`src/rtl/pc_jump_ctrl.sv`:
```
// Program counter owner for the fetch stage: sequencing of increment,
// jump redirect, deferred redirect under stall/imem-busy, and IF flush.
module pc_jump_ctrl #(
  parameter int                 ADDR_W     = 16,
  parameter logic [ADDR_W-1:0]  RESET_PC   = '0,
  parameter bit                 DELAY_SLOT = 1'b1,
  parameter int                 CNT_W      = 16
) (
  input  logic              clk,
  input  logic              rst,
  input  logic              jump_en,
  input  logic [ADDR_W-1:0] jump_addr,
  input  logic              stall,
  input  logic              imem_ready,
  output logic [ADDR_W-1:0] pc,
  output logic [ADDR_W-1:0] pc_plus1,
  output logic              if_flush,
  output logic              jump_pending,
  output logic [CNT_W-1:0]  jump_count
);

  typedef enum logic {
    ST_RUN,
    ST_PEND
  } state_t;

  state_t            r_state;
  logic [ADDR_W-1:0] r_pc;
  logic [ADDR_W-1:0] r_pend_addr;
  logic [CNT_W-1:0]  r_cnt;

  logic              w_adv;
  logic              w_in_run;
  logic              w_in_pend;
  logic              w_apply;
  logic              w_cnt_max;
  logic [ADDR_W-1:0] w_tgt;
  logic [ADDR_W-1:0] w_pc_inc;

  assign w_adv     = ~stall & imem_ready;
  assign w_in_run  = (r_state == ST_RUN);
  assign w_in_pend = (r_state == ST_PEND);
  assign w_cnt_max = &r_cnt;
  assign w_pc_inc  = r_pc + ADDR_W'(1);

  // a fresh target in the exit cycle beats the latched one
  assign w_tgt = jump_en ? jump_addr : r_pend_addr;

  assign w_apply = ~rst & w_adv &
                   ((w_in_run & jump_en) | w_in_pend);

  always_ff @(posedge clk) begin
    if (rst) begin
      r_state     <= ST_RUN;
      r_pc        <= RESET_PC;
      r_pend_addr <= '0;
      r_cnt       <= '0;
    end else begin
      unique case (1'b1)
        w_in_run: begin
          if (jump_en) begin
            if (w_adv) begin
              r_pc <= jump_addr;
            end else begin
              r_pend_addr <= jump_addr;
              r_state     <= ST_PEND;
            end
          end else if (w_adv) begin
            r_pc <= w_pc_inc;
          end
        end
        w_in_pend: begin
          if (jump_en) begin
            r_pend_addr <= jump_addr;
          end
          if (w_adv) begin
            r_pc    <= w_tgt;
            r_state <= ST_RUN;
          end
        end
        default: begin
          r_state <= ST_RUN;
        end
      endcase
      if (w_apply && !w_cnt_max) begin
        r_cnt <= r_cnt + CNT_W'(1);
      end
    end
  end

  assign pc           = r_pc;
  assign pc_plus1     = w_pc_inc;
  assign if_flush     = DELAY_SLOT ? 1'b0 : w_apply;
  assign jump_pending = ~rst & w_in_pend;
  assign jump_count   = r_cnt;

endmodule

```
`config.mk`:
```
export PLATFORM = ihp-sg13g2
export DESIGN_NAME = pc_jump_ctrl
export DESIGN_NICKNAME = d
export VERILOG_FILES = /design/src/rtl/pc_jump_ctrl.sv
export SDC_FILE = /design/constraint.sdc
export NUM_CORES = 1
export LEC_CHECK = 0
export ABC_AREA = 1
export BUFFER_PORTS_ARGS = -buffer_cell sg13g2_buf_2
export CAP_MARGIN = 10
export CORE_MARGIN = 30
export CORE_UTILIZATION = 35
export CTS_CLUSTER_SIZE = 7
export DETAILED_ROUTE_END_ITERATION = 10
export MAX_ROUTING_LAYER = Metal4
export REMOVE_ABC_BUFFERS = 1
export SLEW_MARGIN = 20
export SYNTH_ARGS = -nofsm -noshare
export SYNTH_HDL_FRONTEND = slang
export SYNTH_SLANG_ARGS = --single-unit
```
`constraint.sdc`:
```
create_clock -name clk -period 1.7 [get_ports clk]
set_input_delay 0.255 -clock clk [delete_from_list [all_inputs] [get_ports clk]]
set_output_delay 0.255 -clock clk [all_outputs]
set_load 0.1 [all_outputs]
```
==> results of run 1 <==
worst max path at each step:
stage | from | to | slack [ps] | cells after the start
2_1_floorplan | pc[2] | pc[14] | -810 | 10
3_3_place_gp | pc[2] | pc_plus1[14] | 80 | 9
3_5_place_dp | pc[2] | pc_plus1[14] | -6 | 9
4_1_cts | pc[1] | pc_plus1[15] | -230 | 10
5_1_grt | pc[3] | pc_plus1[15] | -330 | 9
6_report | pc[1] | pc_plus1[15] | -190 | 9
critical path, stage by stage (launching register included):
cell      delay [ps]
dfrbpq_1         190
nand2_2           60
nor3_2           100
nand4_1          180
nor3_2           160
nand4_1          200
nor3_2           130
nand3_1          140
and2_2           140
buf_16            90
power by group:
part           switching, mW  internal (mW)
registers             0.0242           1.62
logic                  0.315          0.123
clock network          0.263          0.208
total                  0.602           1.95
cells in the mapped netlist:
master,number
nand2_2,3
nor2_2,1
dfrbpq_1,49
nor3_2,3
a21oi_2,1
a221oi_1,26
buf_1,14
nor2_1,18
nor2b_2,1
inv_1,44
a21oi_1,29
and2_1,3
nand3_1,9
nand4_1,3
a22oi_1,1
nor2b_1,4
o21ai_1,22
nand2_1,40
and3_1,2
xor2_1,1
nor3_1,12
tielo,1
tiehi,1
xnor2_1,10
buf_2,2
nand2b_1,3
cells in the final DEF (no fill, tap or decap), drive strengths merged:
cell type  instances
buf              125
and3               2
nor2              19
inv               51
nor3              15
dfrbpq            49
nand4              3
o21ai             22
nand2b             3
tielo              1
nand3              9
tiehi             49
xnor2             10
nand2             43
and2               3
xor2               1
a221oi            26
a21oi             30
nor2b              5
a22oi              1
final cells by class:
type	instances	area [µm²]	share of cell area
inverters	44	241	0.0382
clock inverters	7	38.1	0.00603
repair buffers	116	1240	0.196
tie cells	50	363	0.0574
multi-input cells	192	1910	0.301
clock buffers	9	131	0.0207
flip-flops and latches	49	2410	0.381
repair_timing:
action	CTS	global route
setup buffers	22	4
resized for setup	9	6
endpoints found under the setup margin	7	12
pin swaps	9	9
cloned	0	0
registers in the layout, summed over array words and instances, names as in the netlist:
| register | flops |
|---|---|
| r_state | 1 |
| pc | 16 |
| jump_count | 16 |
| r_pend_addr | 16 |
cells by family after synthesis:
family                 after synthesis
other                                2
AND/OR/NAND/NOR                    102
buffers and inverters               60
flip-flops                          49
XOR/XNOR                            11
AO/OA/AOI/OAI                       79
per-stage QoR:
stage / instances / TNS [ps] / hold slack [ps] / utilization
after floorplan: 335 / -11970 / 267 / -
after global placement: 438 / 0 / 276 / 0.458
after detailed placement: 438 / -6.17 / 280 / 0.458
after CTS: 465 / -746 / 171 / 0.481
after global routing: 467 / -1460 / 152 / 0.484
final: 467 / -566 / 182 / 0.484
routing by layer:
metal / vias up / global-route usage / wire length [µm] / part of all wire
Metal1: 1344 / - / - / -
Metal2: 1099 / 0.114 / 5750 / 0.51
Metal3: 39 / 0.0873 / 5420 / 0.48
Metal4: 0 / 0.000144 / 170 / 0.015
Metal5: - / - / 0 / 0
==> run_results.csv, run 1 <==
group,metric,value,unit
outcome,status,"finished, violations left",
outcome,violations,"setup timing",
worst_hold_path,hold_end,"jump_count[4]",
clock_tree,cts_tree,"built",
worst_setup_path,start_kind,"flop",
worst_setup_path,cp_data_required_time,1440,ps
route,wl_per_cell,24.3,µm
worst_hold_path,min_from,"rst",
global_routing,grt_pass1_vias,2554,
worst_setup_path,r2r_cells,12,
synth,yosysTopAreaCell,"dfrbpq_1",
sta,grt_setup_unrepaired,"true",
global_routing,grt_usage,0.0690,
synth,ys.warnings.count,1,
placed_design,dp_slack,-6.17,ps
synth,syn_area,4660,µm²
pwr,power,2.55,mW
sta,finalClockSkew,3.17,ps
route,dr.pass1.iters,4,
clock_tree,ctsHoldBuffers,0,
global_routing,grt_max_degree,9,
synth,synth-compound-area-share,0.186,
pwr,leakagePower,450,nW
finish,nets,483,
floorplan,n_tap_cell,0,
worst_setup_path,cp.arrival,1630,ps
sta,hold_violations,0,
floorplan,dieHeight,175,µm
finish,final_area,6320,µm²
clock_tree,clock_latency,230,ps
sta,slew_headroom,0.886,
finish,area_delta_synth_final,35.5,%
finish,n_antenna_cell,0,
finish,num-fill-cells,805,
sta,drv_fanout,0,
placed_design,dpl.hpwl,9.22,mm
synth,ys_types,26,
floorplan,start_util,0.357,
route,drc_errors,0,
placed_design,gp_congestion,0.667,
floorplan,die_area,30800,µm²
sta,setup_viol,6,
finish,layout-drive-gt1-share,0.216,
worst_hold_path,min_path_cells,2,
clock_tree,cts.clk_slew.worst_paths,50,ps
global_routing,grt_overflow,0,
synth,yosys-top-cells-area,"dfrbpq_1, a221oi_1, nand2_1, a21oi_1, inv_1",
synth,synth_simple_gate_area_share,0.186,
route,final_antenna_net_count,0,
sta,tightest_slew,285,ps
floorplan,rows,30,
clock_tree,max-clock-path-buffers,2,
pwr,peakVddDrop,2.07,mV
floorplan,core,13100,µm²
worst_setup_path,r2r_slack,110,ps
route,vias_per_cell,5.31,
worst_setup_path,worst_r2r_endpoint,"pc[14]",
clock_tree,cts_buffers,9,
route,vias,2482,
worst_hold_path,holdCritPathClass,"in2reg",
sta,finalWorstSetupSlack,-189,ps
synth,ys_ff_latch,49,
clock_tree,cts_max_level,3,
floorplan,die_w,175,µm
synth,synth_cells,303,
placed_design,port_buffers,69,
sta,finalCriticalPeriod,1890,ps
synth,ys_seq_area_frac,0.515,
route,drt_wl_total,11.3,mm
worst_setup_path,crit_type,"reg2out",
global_routing,antenna_found_initial,0,
worst_setup_path,timing.rr.start,"pc[1]",
synth,synth_mux_area_frac,0,
sta,fmax,529,MHz
sta,period_share,1.11,
clock_tree,clock_sinks,49,
synth,synth-xor-area-share,0.0342,
route,drtIter0Drc,130,
synth,syn-mean-instance-area,15.4,µm²
global_routing,grt_pass1_wl,17.0,mm
placed_design,placed_area,5990,µm²
floorplan,io_pins,71,
synth,synth_top_area_share,0.515,
worst_setup_path,worst-path-max-fanout,3,
clock_tree,clockRootBuffer,"buf_4",
synth,synth_comb_area_leader,"simple AND/OR/NAND/NOR gates",
worst_setup_path,worstSetupEndpointType,"primary output",
sta,slew_violations,0,
pwr,powerDensity,403,nW/µm²
job,max_cap_violations,0,
Power figures use the tool's default switching activity.
==> run 2: changes to the inputs <==
Settings changed: SKIP_LAST_GASP from default to 1.
==> run 2 against run 1 <==
The flow still finishes with violations (setup timing). Power about the same. Non-clock buffer count up 1. Clock-buffer cell count unchanged. Sequential share of layout area down 0.065 points. Via count up 0.56%. Sequential power about the same. Register-to-register slack about the same. Global-route usage about the same. Clock skew about the same. Largest power group unchanged. Flip-flop and latch count unchanged. Utilization up 0.083 points.
==> run_results.csv, run 2 (synthesis results as in run 1) <==
group,metric,value,unit
outcome,status,"finished, violations left",
outcome,violations,"setup timing",
floorplan,rows,30,
sta,drv_fanout,0,
clock_tree,cts_buffers,9,
pwr,leakagePower,449,nW
clock_tree,cts_max_level,3,
placed_design,port_buffers,69,
job,max_cap_violations,0,
worst_hold_path,hold_end,"jump_count[4]",
sta,period_share,1.11,
sta,finalClockSkew,3.00,ps
clock_tree,clockRootBuffer,"buf_4",
placed_design,dpl.hpwl,9.22,mm
pwr,swShare,0.236,
worst_setup_path,critPathMaxStageDelay,200,ps
finish,area_delta_synth_final,35.7,%
worst_setup_path,cp_data_required_time,1440,ps
clock_tree,ctsHoldBuffers,0,
floorplan,core,13100,µm²
pwr,powerDensity,403,nW/µm²
pwr,power,2.55,mW
finish,layout_commonest_cell,"buf_2",
pwr,combPwrFrac,0.172,
pwr,intPower,1.95,mW
worst_setup_path,path_cells,"nand2_2, nor3_2, nand4_1, nor3_2, nand4_1, nor3_2, nand3_1, and2_2, buf_16",
clock_tree,cts_tree,"built",
finish,layout_common_cells,"buf_2, inv_1, tiehi",
global_routing,grt_pass1_vias,2553,
global_routing,antenna_found_initial,0,
pwr,netSwitchingPower,0.603,mW
global_routing,grt_max_degree,9,
worst_setup_path,worst_path_max_delay_cell,"nand4_1",
route,vias,2496,
floorplan,die_area,30800,µm²
route,vias_per_cell,5.33,
worst_setup_path,cp_common_cell,"nor3_2",
clock_tree,clock_sinks,49,
finish,layout-drive-gt1-share,0.218,
clock_tree,max-clock-path-buffers,2,
pwr,seqPwrFrac,0.643,
worst_hold_path,min_from,"rst",
floorplan,n_tap_cell,0,
clock_tree,cts.clk_slew.worst_paths,50,ps
floorplan,io_pins,71,
worst_hold_path,min_path_cells,2,
worst_setup_path,worst-path-max-fanout,3,
route,drc_errors,0,
global_routing,grt_usage,0.0689,
worst_setup_path,worst_r2r_endpoint,"pc[14]",
worst_setup_path,crit_type,"reg2out",
sta,setup_viol,6,
route,final_antenna_net_count,0,
route,drtIter0Drc,117,
pwr,clkPwrFrac,0.185,
sta,slew_headroom,0.886,
sta,finalWorstSetupSlack,-191,ps
worst_setup_path,r2r_cells,12,
clock_tree,clock_latency,230,ps
route,dr.pass1.iters,4,
route,drt_wl_total,11.4,mm
finish,nets,484,
floorplan,start_util,0.357,
worst_hold_path,holdCritPathClass,"in2reg",
sta,tns,-574,ps
route,wl_per_cell,24.3,µm
global_routing,grt_pass1_wl,17.0,mm
floorplan,die_w,175,µm
worst_setup_path,timing.rr.start,"pc[1]",
sta,tightest_slew,285,ps
global_routing,grt_overflow,0,
sta,finalCriticalPeriod,1890,ps
sta,slew_violations,0,
worst_setup_path,worstSetupEndpointType,"primary output",
floorplan,dieHeight,175,µm
finish,n_antenna_cell,0,
sta,fmax,529,MHz
placed_design,gp_congestion,0.667,
sta,grt_setup_unrepaired,"true",
worst_setup_path,cp.arrival,1640,ps
sta,hold_violations,0,
worst_setup_path,r2r_slack,100,ps
pwr,peakVddDrop,2.07,mV
worst_setup_path,start_kind,"flop",
run 2: changes by cell type in the layout (fill, tap and decap cells not counted):
cell | previous run | this run
nor2_2 | 2 | 3
nor2_1 | 17 | 16
buf_1 | 42 | 43
run 2: how the worst max path moves through the flow:
stage,start,end,slack [ps],cells past startpoint
after floorplan,pc[2],pc[14],-810,10
after global placement,pc[2],pc_plus1[14],80,9
after detailed placement,pc[2],pc_plus1[14],-6,9
after CTS,pc[1],pc_plus1[15],-230,10
after global routing,pc[3],pc_plus1[15],-330,9
final,pc[1],pc_plus1[15],-190,9
run 2: power groups by stage:
| stage | clock (mW) | combinational [mW] | sequential (mW) |
|---|---|---|---|
| after floorplan | 0 | 0.192 | 1.74 |
| after global placement | 0 | 0.422 | 1.66 |
| after detailed placement | 0 | 0.425 | 1.66 |
| after CTS | 0.494 | 0.435 | 1.64 |
| after global routing | 0.540 | 0.468 | 1.64 |
| final | 0.471 | 0.440 | 1.64 |
run 2: critical path: cells and delay by family, from the launching register on:
family                 cells  cell delay (ps)
flip-flops                 1              190
buffers and inverters      1               90
AND/OR/NAND/NOR            8             1110
run 2: repair_timing:
item | 4_1_cts | 5_1_grt
endpoints found under the setup margin | 7 | 12
setup buffers | 22 | 5
pin swaps | 9 | 9
gates resized for setup | 7 | 9
run 2: layout make-up:
| class | count | area, µm² |
|---|---|---|
| Sequential cell | 49 | 2410 |
| Multi-Input combinational cell | 192 | 1910 |
| Timing Repair Buffer | 117 | 1240 |
| Inverter | 44 | 241 |
| Clock buffer | 9 | 131 |
| Clock inverter | 7 | 38.1 |
| Tie cell | 50 | 363 |
| Fill cell | 806 | 6730 |
run 2: through the flow:
stage / utilization / hold WS [ps] / setup slack [ps] / std cells / area, µm²
after floorplan: - / 267 / -809 / 335 / 4890
after global placement: 0.458 / 276 / 80.0 / 438 / 5990
after detailed placement: 0.458 / 280 / -6.17 / 438 / 5990
after CTS: 0.480 / 171 / -228 / 465 / 6270
after global routing: 0.485 / 152 / -330 / 468 / 6330
final: 0.485 / 182 / -191 / 468 / 6330
run 2: routing by layer:
metal / vias up / wire length (µm) / track usage
Metal5: - / 0 / -
Metal1: 1346 / - / -
Metal3: 41 / 5430 / 0.0873
Metal2: 1109 / 5790 / 0.114
Metal4: 0 / 161 / 0.000144
==> run 3: changes to the inputs <==
Settings changed: ABC_AREA 1 to 0.
Clock period 1.7 ns to 1.6 ns, I/O delays scaled along.
==> run 3 against run 2 <==
The run now ends clean. Largest cell class is now multi-input gates. Sequential share of layout area down 2.4 points. Synthesized area up 14%. Highest routed layer unchanged. Setup slack better by 250 ps. Register-to-register slack better by 220 ps. Largest power group unchanged. Routed wire length up 13%. Clock power up 8.9%. Clock-buffer cell count unchanged. Cell count up 11%.
==> run_results.csv, run 3 <==
group,metric,value,unit
route,drc_errors,0,
sta,tns,0,ps
synth,ys.warnings.count,1,
sta,timing.hold.ws,172,ps
route,vias_per_cell,5.61,
finish,regArea,2410,µm²
sta,slew_headroom,0.893,
floorplan,io_pins,71,
synth,synth_top_flop_cell,"dfrbpq_1",
sta,hold_violations,0,
finish,fin_util,0.455,
finish,layout_common_cells,"nand2_1, buf_2, tiehi",
synth,syn-mean-instance-area,14.7,µm²
sta,finalClockSkew,3.31,ps
sta,grt_setup_unrepaired,"true",
synth,synth_cells,361,
placed_design,placed_cells,496,
clock_tree,cts.clk_slew.worst_paths,50,ps
pwr,leakagePower,528,nW
worst_hold_path,holdCritPathClass,"in2reg",
clock_tree,cts_max_level,3,
synth,synth_most_common_cell,"nand2_1",
worst_setup_path,start_kind,"flop",
sta,fmax,649,MHz
route,vias,2923,
job,max_cap_violations,0,
synth,syn_area,5310,µm²
route,dr.pass1.iters,4,
worst_setup_path,worst-path-max-fanout,5,
worst_setup_path,cp_data_required_time,1360,ps
synth,ys_types,34,
clock_tree,cts_tree,"built",
placed_design,gp_congestion,0.663,
placed_design,port_buffers,69,
global_routing,grt_pass1_wl,20.4,mm
finish,final_area,6770,µm²
synth,yosys-top-cells-area,"dfrbpq_1, nand2_1, a21oi_1, o21ai_1, nor2_1",
sta,slew_violations,0,
clock_tree,clock_sinks,49,
placed_design,placed_area,6450,µm²
synth,ys_seq_area_frac,0.452,
sta,drv_fanout,0,
floorplan,die_w,183,µm
global_routing,grt_overflow,0,
finish,nets,537,
sta,setup_viol,0,
pwr,powerDensity,387,nW/µm²
finish,layout-drive-gt1-share,0.184,
finish,n_antenna_cell,0,
pwr,combPwrFrac,0.145,
floorplan,die_area,33600,µm²
finish,area_delta_synth_final,27.4,%
route,wl_per_cell,24.8,µm
clock_tree,cts_buffers,9,
route,drt_wl_total,12.9,mm
synth,synth_top_area_share,0.452,
floorplan,rows,32,
global_routing,grt_max_degree,9,
pwr,clkPwrFrac,0.196,
finish,final_cells,521,
synth,yosysTopAreaCell,"dfrbpq_1",
route,final_antenna_net_count,0,
pwr,intPower,2.02,mW
route,drtIter0Drc,127,
finish,multi_input_area,2610,µm²
clock_tree,clock_latency,240,ps
pwr,seqPwrFrac,0.659,
placed_design,dpl.hpwl,10.4,mm
placed_design,dp_slack,186,ps
sta,finalCriticalPeriod,1540,ps
clock_tree,clockRootBuffer,"buf_4",
floorplan,core,14900,µm²
finish,num-fill-cells,963,
pwr,netSwitchingPower,0.592,mW
floorplan,dieHeight,183,µm
worst_setup_path,crit_type,"reg2out",
global_routing,grt_usage,0.0734,
sta,finalWorstSetupSlack,58.4,ps
pwr,swShare,0.226,
pwr,power,2.62,mW
global_routing,antenna_found_initial,0,
floorplan,start_util,0.357,
clock_tree,max-clock-path-buffers,2,
sta,period_share,0.964,
global_routing,grt_pass1_vias,3148,
pwr,peakVddDrop,6.46,mV
worst_setup_path,worstSetupEndpointType,"primary output",
sta,tightest_slew,267,ps
worst_setup_path,cp.arrival,1300,ps
floorplan,n_tap_cell,0,
outcome,status,"finished clean",
synth,ys_ff_latch,49,
synth,synth_common_cells,"nand2_1, dfrbpq_1, a21oi_1, o21ai_1, nor2_1",
-- run 3: changes by cell type after synthesis, moves of 6 or more --
cell      previous run  this run
nor2_1              18        27
a221oi_1            26         2
o21ai_1             22        37
a21oi_1             29        44
a21o_1               0         6
xor2_1               1         7
nand2_1             40        67
inv_1               44        13
-- run 3: path summary, 6_finish.rpt --
| check | from | endpoint | slack (ps) | cells after the start |
|---|---|---|---|---|
| worst max-delay path | pc[6] | pc_plus1[10] | 60 | 5 |
| worst min-delay path | jump_addr[10] | r_pend_addr[10] | 170 | 3 |
| worst min register to register | r_pend_addr[9] | r_pend_addr[9] | 300 | 2 |
| worst max register to register | r_state | jump_count[4] | 320 | 6 |
-- run 3: critical path, stage by stage, from the launching register on --
cell	delay (ps)
dfrbpq_2	220
nand4_1	120
buf_2	130
nor3_1	240
xor2_1	160
buf_4	190
-- run 3: power by group through the flow --
stage,clock (mW),combinational (mW),sequential (mW)
3_3_place_gp,0,0.369,1.74
5_1_grt,0.580,0.411,1.73
4_1_cts,0.536,0.377,1.72
6_report,0.513,0.379,1.73
2_1_floorplan,0,0.170,1.81
3_5_place_dp,0,0.372,1.75
-- run 3: layer usage --
layer | global-route usage | vias to the layer above | wire length, µm
Metal1 | - | 1539 | -
Metal2 | 0.124 | 1330 | 6510
Metal3 | 0.0911 | 54 | 6140
Metal4 | 0 | 0 | 272
Metal5 | - | - | 0
-- run 3: kinds of logic after synthesis --
| group | count (synthesis) | share of synthesized area |
|---|---|---|
| AO/OA/AOI/OAI | 94 | 0.169 |
| XOR/XNOR | 19 | 0.0519 |
| buffers and inverters | 34 | 0.0536 |
| flip-flops | 49 | 0.452 |
| multiplexers | 5 | 0.0171 |
| other | 2 | 0.00273 |
| AND/OR/NAND/NOR | 158 | 0.254 |
-- run 3: timing repair --
item | 4_1_cts | 5_1_grt
endpoints found under the setup margin | 7 | 10
setup buffers | 4 | 5
pin swaps | 6 | 6
gates resized for setup | 8 | 11
hold buffers | 0 | 0
-- run 3: cell type report --
class,count,area share
clock buffers,9,0.0193
clock inverters,7,0.00563
flip-flops and latches,49,0.356
multi-input cells,276,0.386
tie cells,50,0.0536
repair buffers,117,0.169
inverters,13,0.0105
